==> src/rtl/crc8_engine_scheduler_if.sv <==
// Byte request/response bundle between the UART tx/rx paths and the shared CRC-8 engine.
interface crc8_engine_scheduler_if;
  logic       tx_clear;
  logic       tx_valid;
  logic [7:0] tx_data;
  logic       tx_ready;
  logic       tx_done;
  logic [7:0] tx_crc;
  logic       rx_clear;
  logic       rx_valid;
  logic [7:0] rx_data;
  logic       rx_ready;
  logic       rx_done;
  logic [7:0] rx_crc;
  logic       busy;
  logic       rx_match;

  modport master (
    output tx_clear, tx_valid, tx_data, rx_clear, rx_valid, rx_data,
    input  tx_ready, tx_done, tx_crc, rx_ready, rx_done, rx_crc, busy, rx_match
  );

  modport slave (
    input  tx_clear, tx_valid, tx_data, rx_clear, rx_valid, rx_data,
    output tx_ready, tx_done, tx_crc, rx_ready, rx_done, rx_crc, busy, rx_match
  );
endinterface

==> src/rtl/crc8_engine_scheduler.sv <==
// One bit-serial CRC-8 engine shared round-robin by tx and rx, each with its own context.
// Optional residue compare on rx write-back: define CRC_SCHED_CHECK_EN.
module crc8_engine_scheduler #(
  parameter logic [7:0] POLYNOMIAL = 8'h07,
  parameter logic [7:0] INIT       = 8'h00
) (
  input  logic                    clk,
  input  logic                    reset_n,
  crc8_engine_scheduler_if.slave  bus
);

  localparam int unsigned CRC_W = 8;
  localparam int unsigned CNT_W = 3;
  localparam logic [CNT_W-1:0] CNT_LAST = CNT_W'(CRC_W - 1);

  typedef enum logic {IDLE, SHIFT} state_t;

  state_t           state, state_next;
  logic [CRC_W-1:0] work, work_next;
  logic [CNT_W-1:0] cnt, cnt_next;
  logic             owner, owner_next;
  logic             last_rx, last_rx_next;
  logic             abort, abort_next;
  logic             abort_now;
  logic [CRC_W-1:0] tx_ctx, tx_ctx_next;
  logic [CRC_W-1:0] rx_ctx, rx_ctx_next;
  logic             tx_done, tx_done_next;
  logic             rx_done, rx_done_next;
  logic             busy, busy_next;
  logic [CRC_W-1:0] shifted;
  logic             tx_grant_c, rx_grant_c;

  // Tie goes to the channel not served last; owner/last_rx encode rx as 1.
  assign tx_grant_c = (state == IDLE) & bus.tx_valid & (~bus.rx_valid | last_rx);
  assign rx_grant_c = (state == IDLE) & bus.rx_valid & ~tx_grant_c;

  assign shifted = {work[CRC_W-2:0], 1'b0} ^ (work[CRC_W-1] ? POLYNOMIAL : '0);

`ifdef CRC_SCHED_CHECK_EN
  logic match, match_next;
`endif

  always_comb begin
    state_next   = state;
    work_next    = work;
    cnt_next     = cnt;
    owner_next   = owner;
    last_rx_next = last_rx;
    abort_next   = abort;
    abort_now    = 1'b0;
    tx_ctx_next  = bus.tx_clear ? INIT : tx_ctx;
    rx_ctx_next  = bus.rx_clear ? INIT : rx_ctx;
    tx_done_next = 1'b0;
    rx_done_next = 1'b0;
    busy_next    = busy;
`ifdef CRC_SCHED_CHECK_EN
    match_next   = bus.rx_clear ? 1'b0 : match;
`endif
    case (state)
      IDLE: begin
        if (tx_grant_c | rx_grant_c) begin
          // Context is taken after any same-cycle clear, so clear wins first.
          work_next    = rx_grant_c ? (rx_ctx_next ^ bus.rx_data) : (tx_ctx_next ^ bus.tx_data);
          owner_next   = rx_grant_c;
          last_rx_next = rx_grant_c;
          cnt_next     = '0;
          abort_next   = 1'b0;
          busy_next    = 1'b1;
          state_next   = SHIFT;
        end
      end
      SHIFT: begin
        work_next  = shifted;
        cnt_next   = cnt + CNT_W'(1);
        abort_now  = abort | (owner ? bus.rx_clear : bus.tx_clear);
        abort_next = abort_now;
        if (cnt == CNT_LAST) begin
          state_next = IDLE;
          busy_next  = 1'b0;
          abort_next = 1'b0;
          if (!abort_now) begin
            if (owner) begin
              rx_ctx_next  = shifted;
              rx_done_next = 1'b1;
`ifdef CRC_SCHED_CHECK_EN
              match_next   = (shifted == '0);
`endif
            end else begin
              tx_ctx_next  = shifted;
              tx_done_next = 1'b1;
            end
          end
        end
      end
    endcase
  end

  always_ff @(posedge clk or negedge reset_n) begin
    if (!reset_n) begin
      state   <= IDLE;
      work    <= '0;
      cnt     <= '0;
      owner   <= 1'b0;
      last_rx <= 1'b1;
      abort   <= 1'b0;
      tx_ctx  <= INIT;
      rx_ctx  <= INIT;
      tx_done <= 1'b0;
      rx_done <= 1'b0;
      busy    <= 1'b0;
    end else begin
      state   <= state_next;
      work    <= work_next;
      cnt     <= cnt_next;
      owner   <= owner_next;
      last_rx <= last_rx_next;
      abort   <= abort_next;
      tx_ctx  <= tx_ctx_next;
      rx_ctx  <= rx_ctx_next;
      tx_done <= tx_done_next;
      rx_done <= rx_done_next;
      busy    <= busy_next;
    end
  end

`ifdef CRC_SCHED_CHECK_EN
  always_ff @(posedge clk or negedge reset_n) begin
    if (!reset_n) match <= 1'b0;
    else          match <= match_next;
  end
  assign bus.rx_match = match;
`else
  assign bus.rx_match = 1'b0;
`endif

  assign bus.tx_ready = tx_grant_c;
  assign bus.rx_ready = rx_grant_c;
  assign bus.tx_done  = tx_done;
  assign bus.rx_done  = rx_done;
  assign bus.tx_crc   = tx_ctx;
  assign bus.rx_crc   = rx_ctx;
  assign bus.busy     = busy;

endmodule

==> src/flat_wrapper.sv <==
// flat-port wrapper written by rule: the top's interface ports become plain ports
module crc8_engine_scheduler_flat 
#(
  parameter logic [7:0] POLYNOMIAL = 8'h07,
  parameter logic [7:0] INIT       = 8'h00
)
  (clk, reset_n, bus_tx_clear, bus_tx_valid, bus_tx_data, bus_rx_clear, bus_rx_valid, bus_rx_data, bus_tx_ready, bus_tx_done, bus_tx_crc, bus_rx_ready, bus_rx_done, bus_rx_crc, bus_busy, bus_rx_match);
  crc8_engine_scheduler_if bus_i ();
  input  logic clk;
  input  logic reset_n;
  input wire logic [$bits(bus_i.tx_clear)-1:0] bus_tx_clear;
  input wire logic [$bits(bus_i.tx_valid)-1:0] bus_tx_valid;
  input wire logic [$bits(bus_i.tx_data)-1:0] bus_tx_data;
  input wire logic [$bits(bus_i.rx_clear)-1:0] bus_rx_clear;
  input wire logic [$bits(bus_i.rx_valid)-1:0] bus_rx_valid;
  input wire logic [$bits(bus_i.rx_data)-1:0] bus_rx_data;
  output wire logic [$bits(bus_i.tx_ready)-1:0] bus_tx_ready;
  output wire logic [$bits(bus_i.tx_done)-1:0] bus_tx_done;
  output wire logic [$bits(bus_i.tx_crc)-1:0] bus_tx_crc;
  output wire logic [$bits(bus_i.rx_ready)-1:0] bus_rx_ready;
  output wire logic [$bits(bus_i.rx_done)-1:0] bus_rx_done;
  output wire logic [$bits(bus_i.rx_crc)-1:0] bus_rx_crc;
  output wire logic [$bits(bus_i.busy)-1:0] bus_busy;
  output wire logic [$bits(bus_i.rx_match)-1:0] bus_rx_match;
  assign bus_i.tx_clear = bus_tx_clear;
  assign bus_i.tx_valid = bus_tx_valid;
  assign bus_i.tx_data = bus_tx_data;
  assign bus_i.rx_clear = bus_rx_clear;
  assign bus_i.rx_valid = bus_rx_valid;
  assign bus_i.rx_data = bus_rx_data;
  assign bus_tx_ready = bus_i.tx_ready;
  assign bus_tx_done = bus_i.tx_done;
  assign bus_tx_crc = bus_i.tx_crc;
  assign bus_rx_ready = bus_i.rx_ready;
  assign bus_rx_done = bus_i.rx_done;
  assign bus_rx_crc = bus_i.rx_crc;
  assign bus_busy = bus_i.busy;
  assign bus_rx_match = bus_i.rx_match;
  crc8_engine_scheduler #(.POLYNOMIAL(POLYNOMIAL), .INIT(INIT)) u_core (.clk(clk), .reset_n(reset_n), .bus(bus_i));
endmodule
==> config.mk <==
export PLATFORM = ihp-sg13g2
export DESIGN_NAME = crc8_engine_scheduler_flat
export DESIGN_NICKNAME = d
export VERILOG_FILES = /design/src/rtl/crc8_engine_scheduler_if.sv /design/src/rtl/crc8_engine_scheduler.sv /design/src/flat_wrapper.sv
export SDC_FILE = /design/constraint.sdc
export NUM_CORES = 1
export LEC_CHECK = 0
export BUFFER_PORTS_ARGS = -buffer_cell sg13g2_buf_4
export CAP_MARGIN = 10
export CORE_MARGIN = 20
export CORE_UTILIZATION = 48
export CTS_CLUSTER_DIAMETER = 100
export DETAILED_ROUTE_END_ITERATION = 10
export PLACE_DENSITY = 0.78
export SYNTH_ARGS = -nofsm -noshare
export SYNTH_HDL_FRONTEND = slang
export SYNTH_SLANG_ARGS = --single-unit
export TNS_END_PERCENT = 100
==> constraint.sdc <==
create_clock -name clk -period 2.35 [get_ports clk]
set_input_delay 0.3525 -clock clk [delete_from_list [all_inputs] [get_ports clk]]
set_output_delay 0.3525 -clock clk [all_outputs]
set_load 0.01 [all_outputs]
==> results.md, run 1 <==
- Pins Over Slew Limit: 0
- Routed Antenna Nets: 0
- Sw Share: about 24%
- Final Hold Viols: 0
- Routed len/inst: 26.5 um
- Mapped Cells: roughly 180
- Worst rel slew slack: between 80% and 90%
- R2R Path End: u_core.bus.tx_crc[4]$_DFF_PN0_
- Worst skew pair latency: 220 ps
- Post-cts resize count: 0
- DR vias/cell: approximately 6.1
- First-pass GRT wire length: about 10000 um
- Final setup TNS: 0 ps
- Fraction of layout cells with a size suffix above 1: around 22%
- Post-Route WL: approximately 6500 um
- Max Clock Freq: 682 MHz
- Antenna cells: 0
- Post-route cell area: between 3000 and 4000 sq um
- Tap cells: 0
- Clock Path Buffers: 2
- Initial antenna violation count: 0
- Most common cell after layout, fill and taps aside: buf_4
- Post-CTS Setup Repair Bufs: 0
- Worst min path class: in -> reg
- Pleak: roughly 0.16 uW
- Initial Util: ~52%
- Pins over their fanout limit: 0
- Period utilization: 62.4%
- Sequential share of power: between 60% and 70%
- Synth Net Count: between 150 and 200
- Routability cong.: ~0.50
- Switching power: a little over 400 uW
- GRT Residual Overflow: 0
- Synth top area share: between 50% and 60%
- Max-cap violations: 0
- Hold Startpoint: bus_tx_clear
- Footprint of the multi-input gates: roughly 1400 sq um
- R2r setup slk: roughly 900 ps
- Worst hold path cell count: 2
- DP Wirelength: 5280 um
- Clock Skews: approximately 3.7 ps
- Avg Inst Size Synth: ~18 sq um
- Placed cell area: roughly 3800 sq um
- Pwr Density: around 430 nW/um^2
- Least-Margin Pin Slew: approximately 310 ps
- Worst setup path category: reg -> reg
- Htree depth: 3
- Core Region: 6130 sq um
- Cell types occupying the most area after synthesis: dfrbpq_1, xnor2_1, o21ai_1
- Fillers: just over 300
- Die H: 122 um
- TritonCTS buffer count: 9
- Synth cell types: 22
- Startpoint Class: flip-flop
- DRC viols: 0
- Reg2reg start: u_core.cnt[0]$_DFFE_PN0P_
- Vias in the first global route: between 1500 and 2000
- Largest net degree at the start of global routing: 9
- CTS clk-pin slew, worst paths: roughly 40 ps
- Most frequent cells in the layout: buf_4, dfrbpq_1, o21ai_1
- Starting DRT DRC Count: 73
- Nets@finish: between 200 and 300
- Metal4 GRT Util: 0%
- Synth area leader: dfrbpq_1
- Maximum vdd ir drop: around 0.0036 V
- Metal3 usage: around 8.4%
- CTS root buf: buf_4
- Die area: 14800 sq um
- Hold buffers post-CTS: 0
- GRT Resource Usage Total: around 6.3%
- Count of final setup violators: 0
- # port buffers: 42
- Busiest layer in global routing: Metal2
- IO Count: 44
- Status: complete, no violations
- Min Hold Slack: approximately 270 ps
- Clk pwr share: about 17%
- Clock sink count: 34
- Crit. End Element: flip-flop
- Via Count: between 1000 and 1500
- Overall Power: between 1500 and 2000 uW
- Max Fanout on Critical Path: 8
- Synth-to-layout area growth: 25.2%
- Worst Path Required: around 2400 ps
- RSZ-0062 raised after global routing: false
- Hold-critical path endpoint: u_core.bus.tx_done$_DFF_PN0_
- Yosys reg bits: 34
- R2r worst-path depth: 6
- 1st-pass router iterations: 4
- Sequential-to-total area share from yosys stat: between 50% and 60%
- Synth warnings: 1
- FF+latch area: approximately 1700 sq um
- Worst path arrival time: 1550 ps
- Die X: around 120 um
- # rows: 20
- Pint: about 1300 uW
- Logic pwr share: between 20% and 30%
- TritonCTS clock tree: built
- Mapped Area: ~3200 sq um
- Min cycle time layout: approximately 1500 ps
- Metal2 usage: 18.0%
## state kept, by name, indices dropped and copies added, names as in the netlist
name and cells:
u_core.abort 1, u_core.bus.busy 1, u_core.bus.rx_crc 8, u_core.bus.rx_done 1, u_core.bus.tx_crc 8, u_core.bus.tx_done 1, u_core.cnt 3, u_core.last_rx 1
u_core.owner 1, u_core.state 1, u_core.work 8
## through the flow
stage | util (%) | worst slack, ps | cells
after detailed placement | 62.5 | 936 | 229
after global routing | 65.2 | 781 | 244
after global placement | 62.5 | 996 | 229
after floorplan | - | 1310 | 177
after CTS | 65.2 | 889 | 244
final | 65.2 | 883 | 244
## power groups by stage
stage	Clock, uW	Combinational [uW]	Sequential [uW]
floorplan	0	237	1050
global placement	0	325	1070
detailed placement	0	349	1070
CTS	297	350	1060
global route	317	392	1080
finish	291	351	1070
## routing by layer
metal	up-vias	share of wire (%)	wire length (um)
Metal5	-	0	0
Metal4	0	3.0	195
Metal3	38	38	2460
Metal2	685	59	3810
Metal1	776	-	-
## cell usage after synthesis
master     n
dfrbpq_1  34
xnor2_1   16
tielo      1
a22oi_1   15
nor2_1     6
inv_16     1
inv_1      4
nand2_1    9
nand3b_1  16
nor2b_1    8
xor2_1     2
nand2b_1  18
mux2_1     1
buf_8      2
buf_4      1
nor4_2     2
nand3_1    3
nor3_1     1
a21o_1     1
a21oi_1    7
o21ai_1   24
buf_1      5
## cells by family after synthesis
logic type,after synthesis,share of synthesized area [%]
and+or+nand+nor,63,19.7
AOI/OAI and AO/OA,47,14.3
DFF,34,52.2
xor gates and xnor gates,18,8.19
buffers and inverters,13,4.83
muxes,1,0.569
other,1,0.227
## worst max path at each step
stage	start	endpoint	slack [ps]	depth (start not counted)
5_1_grt	u_core.state$_DFF_PN0_	bus_rx_ready	780	4
4_1_cts	u_core.state$_DFF_PN0_	bus_rx_ready	890	4
3_3_place_gp	u_core.cnt[0]$_DFFE_PN0P_	u_core.bus.tx_crc[7]$_DFF_PN0_	1000	6
2_1_floorplan	u_core.cnt[0]$_DFFE_PN0P_	u_core.bus.tx_crc[6]$_DFF_PN0_	1310	6
3_5_place_dp	u_core.cnt[0]$_DFFE_PN0P_	u_core.bus.tx_crc[4]$_DFF_PN0_	940	6
6_report	u_core.cnt[0]$_DFFE_PN0P_	u_core.bus.tx_crc[4]$_DFF_PN0_	880	6
## cell type report
cell class	count	area share, %
Tie cell	1	0.182
Inverter	5	1.41
Timing Repair Buffer	60	18.5
Sequential cell	34	41.7
Clock buffer	9	3.27
Clock inverter	6	0.817
Multi-Input combinational cell	129	34.1
## worst max-delay path, stage by stage (launching register included)
cell and delay [ps]:
dfrbpq_1 240, nand3_1 270, nor4_2 270, buf_1 190
buf_1 180, nand3b_1 120, o21ai_1 60
Power figures use the tool's default switching activity.
==> inputs of run 2 (changes only) <==
- PLACE_DENSITY: 0.78 -> 0.81
- clock period: 2.35 -> 1.3 ns (I/O delays scaled with it)
==> run 2 against run 1 <==
Clock skew fell by 1.4 ps. Via count fell by 3.5%. Hold slack got worse by 100 ps. Non-clock buffer count rose by 7. Critical endpoint is now u_core.bus.rx_crc[4]$_DFF_PN0_. Sequential share of layout area fell by 0.65 points.
==> results.md, run 2 (same netlist as run 1, synthesis figures left out) <==
- Status: complete, no violations
- Die H: 122 um (unchanged)
- Metal4 WL: 59 um (-70%)
- Starting DRT DRC Count: 71 (-2.7%)
- Count of final setup violators: 0 (unchanged)
- Core Util, Final: 66.2% (+1.0 points)
- Metal3 wire len: 2430 um (-1.1%)
- Pins Over Slew Limit: 0 (unchanged)
- Crit. End Element: flip-flop
- Die X: 122 um (unchanged)
- Initial Util: 52.0% (unchanged)
- DP Wirelength: 4900 um (-7.2%)
- Final setup TNS: 0 ps (unchanged)
- Max-cap violations: 0 (unchanged)
- Routed len/inst: 24.2 um (-8.7%)
- # port buffers: 42 (unchanged)
- GRT Residual Overflow: 0 (unchanged)
- Max Fanout on Critical Path: 8 (unchanged)
- Worst min path class: in -> async
- Hold buffers post-CTS: 0 (unchanged)
- Worst setup path category: reg -> reg
- CTS root buf: buf_4
- Placed cell area: 3890 sq um (+1.5%)
- CTS clk-pin slew, worst paths: 40 ps (about the same)
- Final std cells w/o fill: 251 (+2.9%)
- Via Count: 1447 (-3.5%)
- Clock Skews: 2.33 ps (-1.38 ps)
- GRT Resource Usage Total: 6.02% (-0.29 points)
- DRC viols: 0 (unchanged)
- Post-CTS Setup Repair Bufs: 0 (unchanged)
- Tap cells: 0 (unchanged)
- Pins over their fanout limit: 0 (unchanged)
- Pwr Density: 752 nW/um^2 (+76%)
- Worst skew pair latency: 220 ps (about the same)
- Initial antenna violation count: 0 (unchanged)
- DP Cell Count: 236 (+3.1%)
- First-pass GRT wire length: 9490 um (-4.6%)
- Routed Antenna Nets: 0 (unchanged)
- Largest net degree at the start of global routing: 9 (unchanged)
- # rows: 20 (unchanged)
- Period utilization: 88.4% (+26 points)
- Pre-CTS setup slack: 178 ps (-758 ps)
- 1st-pass router iterations: 4 (unchanged)
- Clock sink count: 34 (unchanged)
- RSZ-0062 raised after global routing: false
- Post-route cell area: 4060 sq um (+1.6%)
- Worst path arrival time: 1240 ps (-310 ps)
- Fraction of layout cells with a size suffix above 1: 23.5% (+1.4 points)
- Vias in the first global route: 1461 (-2.7%)
- Maximum vdd ir drop: 0.00501 V (+39%)
- Final Hold Viols: 0 (unchanged)
- Core Region: 6130 sq um (unchanged)
- Worst rel slew slack: 87.4% (-0.088 points)
- Die area: 14800 sq um (unchanged)
- Startpoint Class: flip-flop
- IO Count: 44 (unchanged)
- Antenna cells: 0 (unchanged)
- TritonCTS clock tree: built
- Least-Margin Pin Slew: 316 ps (+2.20 ps)
- Synth-to-layout area growth: 27.2%
- Clock Path Buffers: 2 (unchanged)
- Worst Path Required: 1390 ps (-1040 ps)
- TritonCTS buffer count: 9 (unchanged)
- Pleak: 0.157 uW (-2.7%)
- Htree depth: 3 (unchanged)
- Most frequent cells in the layout: buf_4, dfrbpq_1, o21ai_1
- Most common cell after layout, fill and taps aside: buf_4
- Post-Route WL: 6060 um (-6.1%)
- Worst setup margin: 150 ps (-733 ps)
- Routability cong.: 0.493 (-0.62%)
- Nets@finish: 269 (+2.7%)
- Routed Metal2 length: 3580 um (-6.1%)
- Max Clock Freq: 870 MHz (+28%)
- DR vias/cell: 5.76 (-6.2%)
- Min cycle time layout: 1150 ps (-317 ps)
==> run 2: changes by cell type in the layout (fill, tap and decap cells not counted) <==
cell,before,now
buf_2,0,4
a21oi_1,7,6
buf_1,18,21
a21oi_2,0,1
==> run 2: area by class of cell <==
class / count / area (sq um)
tie: 1 / 7.26
multi-input combinational: 129 / 1370
sequential: 34 / 1670
inverter: 5 / 56.2
clock inverter: 6 / 32.7
fill: 314 / 2070
clock buffer: 9 / 131
timing repair buffer: 67 / 798
==> run 2: timing repair <==
item / 4_1_cts / 5_1_grt
gates resized for setup: 0 / 1
endpoints found under the setup margin: 0 / 1
endpoints found under the hold margin: 0 / 0
==> run 2: worst max-delay path, cell delays in order (launching register included) <==
cell and delay [ps]:
dfrbpq_1 240, nand3_1 160, buf_1 120, nor4_2 130, buf_1 190, nand3b_1 140
o21ai_1 50
==> run 2: path summary, 6_finish.rpt <==
check	from	end	slack (ps)	cells after the start
worst max-delay path	u_core.cnt[0]$_DFFE_PN0P_	u_core.bus.rx_crc[4]$_DFF_PN0_	150	6
worst max register to register	u_core.cnt[0]$_DFFE_PN0P_	u_core.bus.rx_crc[4]$_DFF_PN0_	150	6
max in group asynchronous	reset_n	u_core.bus.rx_crc[6]$_DFF_PN0_	770	3
min in group clk	bus_tx_valid	u_core.last_rx$_DFFE_PN1P_	190	3
worst min register to register	u_core.cnt[2]$_DFFE_PN0P_	u_core.cnt[2]$_DFFE_PN0P_	310	1
worst min-delay path	reset_n	u_core.owner$_DFFE_PN0P_	170	1
==> run 2: stage by stage <==
step	total power [uW]	hold slack, ps
2_1_floorplan	2320	272
3_3_place_gp	2540	296
3_5_place_dp	2550	300
4_1_cts	3060	160
5_1_grt	3210	143
6_report	3050	169
==> run 2: routing by layer <==
layer | up-vias | track usage, % | share of wire [%]
Metal2 | 644 | 16.0 | 59
Metal5 | - | 0 | 0
Metal1 | 787 | - | -
Metal3 | 16 | 8.96 | 40
Metal4 | 0 | 0 | 0.97
==> run 2: report_power, final <==
part	internal (uW)	total (uW)	switching, uW
Combinational	322	620	297
Sequential	1750	1930	172
Clock	267	506	240
